`src/rtl/fetch_sequencer.sv`:
```
// Instruction fetch controller: walks a word index through code memory, buffers
// responses in a 2-entry FIFO and presents {pc, instr} over valid/ready.
module fetch_sequencer #(
    parameter int unsigned ADDR_W    = 12,
    parameter logic [31:0] BASE_ADDR = 32'h0001_0000,
    parameter logic [31:0] STOP_AT   = 32'h0000_0100
) (
    input  logic              clk,
    input  logic              reset,
    input  logic              start,
    input  logic              redirect_valid,
    input  logic [31:0]       redirect_pc,
    output logic              mem_rd_en,
    output logic [ADDR_W-1:0] mem_addr,
    input  logic [31:0]       mem_rdata,
    output logic              inst_valid,
    input  logic              inst_ready,
    output logic [31:0]       inst_pc,
    output logic [31:0]       inst_data,
    output logic              halt,
    output logic              fault
);

    localparam int unsigned IW = ADDR_W + 1;
    localparam logic [IW-1:0] STOP_IDX = IW'(STOP_AT);

    typedef enum logic [1:0] {
        S_IDLE,
        S_FETCH,
        S_DRAIN,
        S_HALTED
    } state_e;

    state_e             state_q, state_d;
    logic [IW-1:0]      index_q, index_d;
    logic [1:0]         count_q, count_d;
    logic               inflight_q, inflight_d;
    logic [ADDR_W-1:0]  resp_idx_q, resp_idx_d;
    logic [31:0]        pc0_q, pc0_d, data0_q, data0_d;
    logic [31:0]        pc1_q, pc1_d, data1_q, data1_d;
    logic               halt_q, halt_d;
    logic               fault_q, fault_d;

    logic               pop;
    logic               push;
    logic               issue;
    logic               redir_act;
    logic               redir_ok;
    logic [31:0]        redir_tgt;
    logic [2:0]         slots;
    logic [31:0]        push_pc;

    assign pop       = (count_q != 2'd0) && inst_ready;
    assign push      = inflight_q;
    assign push_pc   = BASE_ADDR + (32'(resp_idx_q) << 2);

    // A word popped this cycle frees its slot, which keeps one issue per cycle.
    assign slots     = 3'(count_q) + 3'(inflight_q) - 3'(pop);
    assign issue     = (state_q == S_FETCH) && !redirect_valid
                       && (slots < 3'd2) && (index_q < STOP_IDX);

    assign redir_act = redirect_valid && ((state_q == S_FETCH) || (state_q == S_DRAIN));
    assign redir_tgt = (redirect_pc - BASE_ADDR) >> 2;
    assign redir_ok  = (redirect_pc[1:0] == 2'b00) && (redirect_pc >= BASE_ADDR)
                       && (redir_tgt < STOP_AT);

    assign mem_rd_en  = issue;
    assign mem_addr   = issue ? index_q[ADDR_W-1:0] : '0;
    assign inst_valid = (count_q != 2'd0);
    assign inst_pc    = pc0_q;
    assign inst_data  = data0_q;
    assign halt       = halt_q;
    assign fault      = fault_q;

    // Next-state: issue bookkeeping, FIFO shift, then FSM and redirect overrides.
    always_comb begin
        state_d    = state_q;
        index_d    = index_q;
        count_d    = count_q;
        inflight_d = issue;
        resp_idx_d = resp_idx_q;
        pc0_d      = pc0_q;
        data0_d    = data0_q;
        pc1_d      = pc1_q;
        data1_d    = data1_q;
        halt_d     = halt_q;
        fault_d    = fault_q;

        if (issue) begin
            index_d    = index_q + IW'(1);
            resp_idx_d = index_q[ADDR_W-1:0];
        end

        if (pop && push) begin
            if (count_q == 2'd2) begin
                pc0_d   = pc1_q;
                data0_d = data1_q;
                pc1_d   = push_pc;
                data1_d = mem_rdata;
            end else begin
                pc0_d   = push_pc;
                data0_d = mem_rdata;
            end
        end else if (pop) begin
            pc0_d   = pc1_q;
            data0_d = data1_q;
            count_d = count_q - 2'd1;
        end else if (push) begin
            if (count_q == 2'd0) begin
                pc0_d   = push_pc;
                data0_d = mem_rdata;
            end else begin
                pc1_d   = push_pc;
                data1_d = mem_rdata;
            end
            count_d = count_q + 2'd1;
        end

        case (state_q)
            S_IDLE, S_HALTED: begin
                if (start) begin
                    state_d    = S_FETCH;
                    index_d    = '0;
                    count_d    = '0;
                    inflight_d = 1'b0;
                    halt_d     = 1'b0;
                    fault_d    = 1'b0;
                end
            end
            S_FETCH: begin
                if (index_q == STOP_IDX) begin
                    state_d = S_DRAIN;
                end
            end
            S_DRAIN: begin
                if ((count_q == 2'd0) && !inflight_q) begin
                    state_d = S_HALTED;
                    halt_d  = 1'b1;
                end
            end
            default: begin
                state_d = S_IDLE;
            end
        endcase

        // Redirect flushes buffered and in-flight words; it takes priority over start.
        if (redir_act) begin
            count_d    = '0;
            inflight_d = 1'b0;
            if (redir_ok) begin
                state_d = S_FETCH;
                index_d = IW'(redir_tgt);
            end else begin
                state_d = S_HALTED;
                halt_d  = 1'b1;
                fault_d = 1'b1;
            end
        end
    end

    always_ff @(posedge clk or negedge reset) begin
        if (!reset) begin
            state_q    <= S_IDLE;
            index_q    <= '0;
            count_q    <= '0;
            inflight_q <= 1'b0;
            resp_idx_q <= '0;
            pc0_q      <= '0;
            data0_q    <= '0;
            pc1_q      <= '0;
            data1_q    <= '0;
            halt_q     <= 1'b0;
            fault_q    <= 1'b0;
        end else begin
            state_q    <= state_d;
            index_q    <= index_d;
            count_q    <= count_d;
            inflight_q <= inflight_d;
            resp_idx_q <= resp_idx_d;
            pc0_q      <= pc0_d;
            data0_q    <= data0_d;
            pc1_q      <= pc1_d;
            data1_q    <= data1_d;
            halt_q     <= halt_d;
            fault_q    <= fault_d;
        end
    end

endmodule

```
`config.mk`:
```
export PLATFORM = asap7
export DESIGN_NAME = fetch_sequencer
export DESIGN_NICKNAME = d
export VERILOG_FILES = /design/src/rtl/fetch_sequencer.sv
export SDC_FILE = /design/constraint.sdc
export NUM_CORES = 1
export LEC_CHECK = 0
export BUFFER_PORTS_ARGS = -buffer_cell BUFx3_ASAP7_75t_R
export CORE_MARGIN = 1.2
export CORE_UTILIZATION = 26
export CORNER = TC
export DETAILED_ROUTE_END_ITERATION = 8
export GPL_TIMING_DRIVEN = 0
export PLACE_DENSITY_LB_ADDON = 0.15
export SLEW_MARGIN = 0
export SYNTH_ARGS = -nofsm -noshare
export SYNTH_HDL_FRONTEND = slang
export SYNTH_SLANG_ARGS = --single-unit
```
`constraint.sdc`:
```
# times in ps, capacitances in fF
create_clock -name clk -period 940 [get_ports clk]
set_clock_uncertainty 10 [all_clocks]
set_input_delay 188 -clock clk [delete_from_list [all_inputs] [get_ports clk]]
set_output_delay 188 -clock clk [all_outputs]
set_load 5 [all_outputs]
```
==> run_results.csv, run 1 <==
group,metric,value,unit
placement,io_buffers,125,
clocking,clockBufferDepth,2,
synth,synth_compound_area_frac,0.239,
clocking,cts-root-buf,"BUFx4",
synth,synth_seq_cells,122,
placement,place_inst,1055,
clocking,postCtsHoldBufs,0,
critical_path,arrival,436,ps
critical_path,worstRegToRegCells,7,
power_and_ir_drop,vdd_ir_drop_max,1440,µV
detailed_routing,vias,7153,
sta,hold_viol_final,0,
floorplan,start_util,0.265,
floorplan,dieArea,454,µm²
critical_path,cpMostUsedCell,"BUFx3",
final_layout,syn_to_final_growth,29.6,%
sta,fin_ws,306,ps
critical_path,crit_chain,"BUFx3, OA21x2, AO21x1, BUFx3, NAND2x1, BUFx3, NOR2x1, BUFx3",
clocking,cts_tree,"built",
clocking,clock-sinks,122,
synth,ys_types,34,
critical_path,cp-start-kind,"input port",
synth,avgSynthCellArea,0.144,µm²
synth,synth-adder-area-share,0,
power_and_ir_drop,power_density,6580,nW/µm²
clocking,clkTransAtPathRegs,15,ps
floorplan,coreArea,351,µm²
critical_path,path_delay_family,"buffers and inverters",
detailed_routing,wl,2450,µm
global_route,grt_pass1_vias,6589,
clocking,htree_levels,4,
floorplan,io_pins,149,
critical_path,crit_path_start,"inst_ready",
critical_path,cp_max_fo,10,
synth,syn-cell-area,92.9,µm²
detailed_routing,drc,0,
flow_run,maxCapViolations,0,
final_layout,seq_area,46.2,µm²
detailed_routing,drtPass1Iterations,4,
synth,yosys.area_share.simple,0.136,
final_layout,fillers,1743,
synth,ys.flop_type,"DFFASRHQNx1",
synth,synthTopCellsByCount,"INVx1, DFFASRHQNx1, BUFx2",
detailed_routing,wl_per_cell,2.25,µm
final_layout,n_antenna_cell,0,
sta,fin_tns_setup,0,ps
clocking,insertion_delay,86,ps
outcome,run_status,"completed",
synth,synth_comb_area_leader,"compound AO/OA/AOI/OAI gates",
sta,worst_pin_slew,97.0,ps
placement,hpwlAfterDp,1760,µm
global_route,grt_usage,0.0656,
clocking,ctsResizeCount,0,
synth,yosysMostFrequentCell,"INVx1",
critical_path,rrSetupSlack,613,ps
critical_path,rr_endpoint,"resp_idx_q[5]",
power_and_ir_drop,p_total,0.793,mW
sta,drv_slew,0,
sta,grt_setup_unrepaired,"false",
sta,period_needed,634,ps
critical_path,cpPeakStageDelay,48,ps
final_layout,multi_input_area,35.5,µm²
detailed_routing,drtIter0Drc,167,
sta,finalHoldWorstSlack,46.2,ps
critical_path,r2r_start,"count_q[0]",
synth,yosysTopAreaCell,"DFFASRHQNx1",
clocking,cts_setup_buffers,0,
synth,synthCells,647,
critical_path,critical_path_cell_count,8,
detailed_routing,vias_per_cell,6.58,
sta,setup_viol,0,
sta,fmax,1.58,GHz
power_and_ir_drop,leakage,84.9,nW
final_layout,instances_no_fill,1087,
global_route,grt-ovfl-total,0,
worst_hold_path,hp-class,"reg -> reg",
floorplan,fp.dieH,21.3,µm
final_layout,drive_above_1_share,0.346,
critical_path,cp-end-kind,"output pin",
synth,synth_top_area_share,0.498,
clocking,cts_inserted_buffers,17,
floorplan,core.rowCount,69,
detailed_routing,postRouteAntennaNets,0,
critical_path,endpoint,"mem_addr[2]",
critical_path,path_buf_inv,4,
critical_path,crit_required,742,ps
floorplan,fp.dieW,21.3,µm
global_route,grt_pass1_wl,3740,µm
global_route,grt_max_degree,53,
synth,synthTopCellsByArea,"DFFASRHQNx1, AO222x2, INVx1",
synth,async_flop_share,1.00,
synth,synth.yosys.seq_area_share,0.498,
sta,period_share,0.675,
final_layout,final_nets,1005,
placement,gp_congestion,0.547,
synth,yosysWarnings,1,
synth,synth_xor_area_frac,0.00691,
critical_path,crit_slowest_cell,"NAND2x1",
placement,place_ws,304,ps
sta,max-slew-margin-rel,0.697,
critical_path,critical_path_class,"in -> out",
-- worst reg2reg max path, stage delays in order, from the launching register on --
cell,delay (ps)
DFFASRHQNx1,54
BUFx2,32
AO21x1,35
AO21x1,25
BUFx3,27
NAND2x1,49
BUFx3,48
OA21x2,29
-- report_power, final --
group | total [mW] | leakage [nW] | switching, mW | internal, mW
Clock | 0.173 | 7.72 | 0.0671 | 0.106
Sequential | 0.281 | 21.5 | 0.0429 | 0.238
Combinational | 0.338 | 55.7 | 0.179 | 0.159
Total | 0.793 | 84.9 | 0.289 | 0.504
-- placed cells by master, fill, tap and decap left out, types with 21 or more instances in the layout --
master       synthesis  layout
AO32x1              47      47
AO21x1              39      39
OA21x2              21      21
NOR2x1              55      55
TIELOx1              1      23
BUFx3                2     126
AO222x2             41      41
INVx1              132     132
DFFASRHQNx1        122     122
BUFx2               66      67
TIEHIx1              1     122
-- worst min-delay path by stage --
| stage | slack (ps) | from | cells after the start | endpoint |
|---|---|---|---|---|
| 6_report | 46 | pc1_q[10] | 1 | pc1_q[10] |
| 5_1_grt | 48 | pc1_q[8] | 1 | pc1_q[8] |
| 4_1_cts | 47 | pc1_q[10] | 1 | pc1_q[10] |
| 3_5_place_dp | 47 | pc1_q[9] | 1 | pc1_q[9] |
| 3_3_place_gp | 47 | pc1_q[2] | 1 | pc1_q[2] |
| 2_1_floorplan | 45 | pc1_q[10] | 1 | pc1_q[10] |
-- state kept, by name (all words and copies together) (netlist names) --
signal / count
data1_q: 32
resp_idx_q: 12
state_q: 2
halt: 1
count_q: 2
pc1_q: 13
inst_data: 32
fault: 1
inst_pc: 13
inflight_q: 1
index_q: 13
-- routing by layer --
metal  vias up  GRT usage  part of all wire  wire (µm)
M7           -          0                 0          0
M6           0          0                 0          0
M5           0     0.0167             0.029         70
M4          82     0.0280             0.088        216
M3         414      0.120              0.46       1120
M2        4003      0.158              0.43       1040
M1        2654          -                 -          -
-- through the flow --
stage	instance area, µm²	utilization
after floorplan	99.2	-
after global placement	114	0.325
after detailed placement	115	0.328
after CTS	120	0.343
after global routing	120	0.343
final	120	0.343
-- final cells by class --
| cell class | instances | area share |
|---|---|---|
| Tap cell | 138 | 0.0334 |
| Clock buffer | 25 | 0.0395 |
| Tie cell | 145 | 0.0527 |
| Clock inverter | 7 | 0.00521 |
| Multi-Input combinational cell | 320 | 0.295 |
| Inverter | 134 | 0.0490 |
| Timing Repair Buffer | 127 | 0.0982 |
| Buffer | 69 | 0.0426 |
| Sequential cell | 122 | 0.384 |
-- logic make-up (layout without fill, tap and decap cells) --
kind of cell    count (synthesis)  after routing
buf+inv                       203            362
xor+xnor                        4              4
other cells                     2            145
compound gates                178            178
flops                         122            122
simple gates                  138            138
Power figures use the tool's default switching activity.
==> run 2: changes to the inputs <==
--- a/config.mk
+++ b/config.mk
@@ -5,6 +5,7 @@
 export SDC_FILE = /design/constraint.sdc
 export NUM_CORES = 1
 export LEC_CHECK = 0
+export ABC_AREA = 1
 export BUFFER_PORTS_ARGS = -buffer_cell BUFx3_ASAP7_75t_R
 export CORE_MARGIN = 1.2
 export CORE_UTILIZATION = 26
==> constraint.sdc (replaced) <==
# times in ps, capacitances in fF
create_clock -name clk -period 581 [get_ports clk]
set_clock_uncertainty 10 [all_clocks]
set_input_delay 116.2 -clock clk [delete_from_list [all_inputs] [get_ports clk]]
set_output_delay 116.2 -clock clk [all_outputs]
set_load 5 [all_outputs]
==> run 2 against run 1 <==
Net effect: sequential power up 35%; count of clock-buffer cells in the layout up 3; critical path depth unchanged; first-iteration DRC count up 19%; sequential cell count unchanged; clock power up 66%; sequential share of layout area down 5.9 points; die area up 20%; area after synthesis up 23%; synthesized cell count up 37%.
==> run_results.csv, run 2 <==
group,metric,value,unit
sta,fin_ws,37.7,ps
sta,drv_slew,0,
critical_path,cp-start-kind,"flop",
power_and_ir_drop,vdd_ir_drop_max,2330,µV
clocking,clockBufferDepth,2,
floorplan,fp.dieW,23.3,µm
synth,synth_xor_area_frac,0.00716,
detailed_routing,vias_per_cell,6.19,
clocking,cts_tree,"built",
outcome,run_status,"completed",
detailed_routing,wl,2810,µm
critical_path,endpoint,"mem_rd_en",
detailed_routing,drtIter0Drc,198,
clocking,cts_inserted_buffers,17,
critical_path,cpPeakStageDelay,82,ps
critical_path,critical_path_class,"reg -> out",
critical_path,worstRegToRegCells,8,
floorplan,core.rowCount,77,
global_route,grt_pass1_vias,7779,
final_layout,final_common_cell,"INVx1",
detailed_routing,drc,0,
detailed_routing,drtPass1Iterations,5,
synth,synth.yosys.seq_area_share,0.405,
clocking,clkTransAtPathRegs,15,ps
detailed_routing,vias,8293,
final_layout,multi_input_area,54.9,µm²
global_route,grt_pass1_wl,4290,µm
clocking,cts_setup_buffers,0,
worst_hold_path,hp-class,"in -> async",
critical_path,crit_chain,"INVx2, BUFx6f, OR3x1, OAI21x1, NAND2x2, BUFx2, INVx2, BUFx3",
detailed_routing,postRouteAntennaNets,0,
clocking,htree_levels,4,
clocking,clock-sinks,122,
critical_path,arrival,417,ps
synth,synthTopCellsByArea,"DFFASRHQNx1, NOR2x1, AO21x1",
critical_path,rr_endpoint,"inst_pc[4]",
placement,place_ws,77.4,ps
synth,ys_types,36,
critical_path,crit_required,455,ps
final_layout,fillers,2129,
synth,synthTopCellsByCount,"INVx1, NOR2x1, DFFASRHQNx1",
sta,grt_setup_unrepaired,"false",
final_layout,seq_area,46.2,µm²
synth,synth_compound_area_frac,0.219,
synth,synth-adder-area-share,0,
final_layout,final_nets,1242,
critical_path,cpMostUsedCell,"INVx2",
critical_path,cp_max_fo,10,
power_and_ir_drop,power_density,8920,nW/µm²
final_layout,n_antenna_cell,0,
critical_path,rrSetupSlack,208,ps
floorplan,dieArea,545,µm²
sta,fmax,1.84,GHz
sta,period_share,0.935,
sta,period_needed,543,ps
placement,hpwlAfterDp,2190,µm
global_route,grt_max_degree,38,
synth,yosys.area_share.simple,0.255,
floorplan,fp.dieH,23.3,µm
synth,yosysWarnings,1,
floorplan,start_util,0.263,
critical_path,cp-end-kind,"output pin",
placement,io_buffers,124,
clocking,ctsResizeCount,0,
clocking,insertion_delay,86,ps
sta,fin_tns_setup,0,ps
clocking,cts-root-buf,"BUFx4",
sta,finalHoldWorstSlack,30.0,ps
critical_path,crit_slowest_cell,"DFFASRHQNx1",
critical_path,r2r_start,"inflight_q",
synth,async_flop_share,1.00,
power_and_ir_drop,leakage,104,nW
critical_path,crit_path_start,"inflight_q",
synth,avgSynthCellArea,0.129,µm²
synth,synthCells,884,
final_layout,drive_above_1_share,0.303,
synth,yosysTopAreaCell,"DFFASRHQNx1",
detailed_routing,wl_per_cell,2.10,µm
placement,gp_congestion,0.531,
floorplan,io_pins,149,
sta,setup_viol,0,
sta,worst_pin_slew,97.9,ps
synth,ys.flop_type,"DFFASRHQNx1",
final_layout,syn_to_final_growth,24.6,%
final_layout,final_cell_mix,"INVx1, NOR2x1, BUFx3",
synth,syn-cell-area,114,µm²
floorplan,coreArea,434,µm²
synth,synth_seq_cells,122,
global_route,grt_usage,0.0638,
sta,hold_viol_final,0,
synth,synth_top_area_share,0.405,
global_route,grt-ovfl-total,0,
synth,yosysMostFrequentCell,"INVx1",
flow_run,maxCapViolations,0,
synth,synth_comb_area_leader,"simple AND/OR/NAND/NOR gates",
sta,max-slew-margin-rel,0.694,
clocking,postCtsHoldBufs,0,
run 2: worst min-delay path by stage:
stage | startpoint | endpoint | slack, ps | cells past startpoint
global route | reset | inst_data[24] | 22 | 1
CTS | reset | inst_data[24] | 25 | 1
global placement | pc1_q[16] | pc1_q[16] | 45 | 1
finish | reset | inst_data[24] | 30 | 1
detailed placement | pc1_q[16] | pc1_q[16] | 44 | 1
floorplan | pc1_q[16] | pc1_q[16] | 43 | 1
run 2: final cells by class:
type,count,area share
Multi-Input combinational cell,518,0.386
Sequential cell,122,0.325
Timing Repair Buffer,127,0.0832
Inverter,176,0.0551
Tie cell,145,0.0446
Clock buffer,28,0.0368
Buffer,66,0.0354
Tap cell,154,0.0316
Clock inverter,3,0.00164
run 2: metal layers:
metal	vias up	global-route usage	wire (µm)
M1	3256	-	-
M3	363	0.124	1320
M4	107	0.0232	213
M5	0	0.0211	122
M2	4567	0.145	1160
M7	-	0	0
M6	0	0	0
run 2: cells by family (layout without fill, tap and decap cells):
kind of cell / after synthesis / in the layout
AOI/OAI and AO/OA: 220 / 220
other: 2 / 145
buffers and inverters: 242 / 400
xor gates and xnor gates: 5 / 5
DFF: 122 / 122
and+or+nand+nor: 293 / 293
run 2: stage by stage:
step	power [mW]	area [µm²]	std cells	util
final	1.27	142	1339	0.327
after global routing	1.32	142	1339	0.327
after CTS	1.28	142	1339	0.327
after detailed placement	0.994	137	1308	0.315
after global placement	0.991	136	1305	0.312
after floorplan	0.835	120	1027	-
run 2: power breakdown:
part / total, mW / switching, mW / leakage [nW] / internal (mW)
registers: 0.380 / 0.0355 / 20.1 / 0.344
clock network: 0.287 / 0.102 / 7.91 / 0.184
logic: 0.602 / 0.344 / 75.7 / 0.257
total: 1.27 / 0.482 / 104 / 0.785
run 2: critical path: cells and delay by family, from the launching register on:
family,cells,cell delay (ps)
buffers and inverters,5,152
AOI/OAI and AO/OA,1,25
DFF,1,82
and+or+nand+nor,2,66
==> run 3: changes to the inputs <==
--- a/config.mk
+++ b/config.mk
@@ -7,12 +7,14 @@
 export LEC_CHECK = 0
 export ABC_AREA = 1
 export BUFFER_PORTS_ARGS = -buffer_cell BUFx3_ASAP7_75t_R
+export CAP_MARGIN = 30
 export CORE_MARGIN = 1.2
 export CORE_UTILIZATION = 26
 export CORNER = TC
 export DETAILED_ROUTE_END_ITERATION = 8
 export GPL_TIMING_DRIVEN = 0
 export PLACE_DENSITY_LB_ADDON = 0.15
+export RECOVER_POWER = 50
 export SLEW_MARGIN = 0
 export SYNTH_ARGS = -nofsm -noshare
 export SYNTH_HDL_FRONTEND = slang
==> constraint.sdc (replaced) <==
# times in ps, capacitances in fF
create_clock -name clk -period 630 [get_ports clk]
set_clock_uncertainty 10 [all_clocks]
set_input_delay 126 -clock clk [delete_from_list [all_inputs] [get_ports clk]]
set_output_delay 126 -clock clk [all_outputs]
set_load 5 [all_outputs]
==> run 3 against run 2 <==
Net effect: clock power decreased by 8.0%; worst hold slack improved by 14 ps; utilization shrank 0.26 points; cell count did not move; total power is 8.1% lower; global-route usage unchanged; combinational power decreased by 8.5%; critical path depth unchanged; count of clock-buffer cells in the layout unchanged; sequential share of layout area up 0.26 points; non-clock buffer count did not move; critical path type unchanged; highest routed layer unchanged.
==> run_results.csv, run 3 (same netlist as run 2, synthesis figures left out) <==
group,metric,value,unit
outcome,run_status,"completed",
critical_path,path_buf_inv,5,
critical_path,cpPeakStageDelay,82,ps
power_and_ir_drop,vdd_ir_drop_max,2140,µV
sta,fmax,1.76,GHz
power_and_ir_drop,p_clk_frac,0.227,
critical_path,cp_max_fo,10,
critical_path,crit_chain,"INVx2, BUFx2, OR3x1, OAI21x1, NAND2x2, BUFx2, INVx2, BUFx3",
clocking,cts_setup_buffers,0,
placement,gp_congestion,0.531,
floorplan,io_pins,149,
clocking,ctsResizeCount,0,
power_and_ir_drop,power_density,8270,nW/µm²
power_and_ir_drop,leakage,102,nW
critical_path,critical_path_class,"reg -> out",
final_layout,syn_to_final_growth,23.6,%
detailed_routing,postRouteAntennaNets,0,
final_layout,final_nets,1242,
sta,drv_slew,0,
critical_path,path_delay_family,"buffers and inverters",
clocking,htree_levels,4,
detailed_routing,vias,8265,
critical_path,rrSetupSlack,239,ps
final_layout,n_antenna_cell,0,
floorplan,core.rowCount,77,
sta,fin_tns_setup,0,ps
final_layout,fillers,2133,
worst_hold_path,hp-class,"in -> async",
clocking,cts-root-buf,"BUFx4",
power_and_ir_drop,p_total,1.17,mW
clocking,clkTransAtPathRegs,14,ps
power_and_ir_drop,power_switching,0.444,mW
global_route,grt_max_degree,38,
critical_path,cp-end-kind,"output pin",
floorplan,coreArea,434,µm²
final_layout,final_common_cell,"INVx1",
critical_path,rr_endpoint,"inst_pc[4]",
critical_path,worstRegToRegCells,8,
floorplan,dieArea,545,µm²
placement,io_buffers,124,
power_and_ir_drop,switching_share,0.381,
detailed_routing,drtIter0Drc,198,
floorplan,start_util,0.263,
critical_path,endpoint,"mem_rd_en",
sta,max-slew-margin-rel,0.439,
final_layout,drive_above_1_share,0.300,
critical_path,critical_path_cell_count,8,
clocking,postCtsHoldBufs,0,
detailed_routing,vias_per_cell,6.17,
sta,grt_setup_unrepaired,"false",
critical_path,cp-start-kind,"flop",
floorplan,fp.dieW,23.3,µm
critical_path,arrival,431,ps
critical_path,crit_path_start,"inflight_q",
sta,period_share,0.900,
floorplan,fp.dieH,23.3,µm
critical_path,crit_required,494,ps
clocking,insertion_delay,86,ps
critical_path,crit_slowest_cell,"DFFASRHQNx1",
clocking,cts_inserted_buffers,17,
detailed_routing,wl,2820,µm
final_layout,final_cell_mix,"INVx1, NOR2x1, DFFASRHQNx1, TIEHIx1, BUFx3",
sta,hold_viol_final,0,
clocking,clock-sinks,122,
detailed_routing,wl_per_cell,2.11,µm
final_layout,fin_area,141,µm²
power_and_ir_drop,power_frac_comb,0.473,
sta,setup_viol,0,
detailed_routing,drtPass1Iterations,4,
global_route,grt-ovfl-total,0,
critical_path,r2r_start,"inflight_q",
flow_run,maxCapViolations,0,
sta,period_needed,567,ps
detailed_routing,drc,0,
placement,placed_area,137,µm²
global_route,grt_pass1_vias,7779,
placement,hpwlAfterDp,2190,µm
global_route,grt_pass1_wl,4290,µm
power_and_ir_drop,intPower,0.722,mW
clocking,clockBufferDepth,2,
sta,worst_pin_slew,180,ps
power_and_ir_drop,sequentialPowerShare,0.300,
clocking,cts_tree,"built",
global_route,grt_usage,0.0638,
## run 3: metal layers
layer  routed length, µm  up-vias  track usage
M1                     -     3257            -
M2                  1180     4564        0.145
M3                  1320      337        0.124
M4                   195      107       0.0232
M5                   123        0       0.0211
M6                     0        0            0
M7                     0        -            0
## run 3: cell type report
class                           instances  area, µm²  area share
Multi-Input combinational cell        518       54.6       0.387
Sequential cell                       122       46.2       0.328
Timing Repair Buffer                  127       11.0      0.0783
Inverter                              176       7.81      0.0554
Tie cell                              145       6.34      0.0450
Clock buffer                           28       5.23      0.0371
Buffer                                 66       4.96      0.0352
Tap cell                              154       4.49      0.0319
Clock inverter                          3      0.233     0.00165
## run 3: how the worst min path moves through the flow
stage               from            end  slack (ps)  cells after the start
6_report           reset  inst_data[24]          44                      1
5_1_grt            reset  inst_data[24]          38                      1
4_1_cts            reset  inst_data[24]          35                      1
3_5_place_dp   pc1_q[16]      pc1_q[16]          44                      1
3_3_place_gp   pc1_q[16]      pc1_q[16]          45                      1
2_1_floorplan  pc1_q[16]      pc1_q[16]          43                      1
## run 3: per-stage QoR
stage	cells	worst slack [ps]	utilization	hold slack [ps]
finish	1339	63.3	0.325	43.7
global route	1339	35.9	0.325	38.0
CTS	1339	64.9	0.327	34.9
detailed placement	1308	107	0.315	44.4
global placement	1305	110	0.312	44.8
floorplan	1027	190	-	42.9
## run 3: power by group through the flow
| stage | Sequential, mW | Combinational [mW] | Clock, mW |
|---|---|---|---|
| after detailed placement | 0.355 | 0.561 | 0 |
| after global routing | 0.354 | 0.584 | 0.278 |
| final | 0.350 | 0.551 | 0.264 |
| after floorplan | 0.351 | 0.418 | 0 |
| after CTS | 0.351 | 0.563 | 0.270 |
| after global placement | 0.355 | 0.558 | 0 |
## run 3: worst reg2reg max path, stage by stage (launching register included)
cell         delay, ps
DFFASRHQNx1         82
INVx2               17
BUFx2               38
NOR2x1              28
NOR2x1              52
INVx2               40
BUFx2               50
AO221x1             40
OA22x2              25
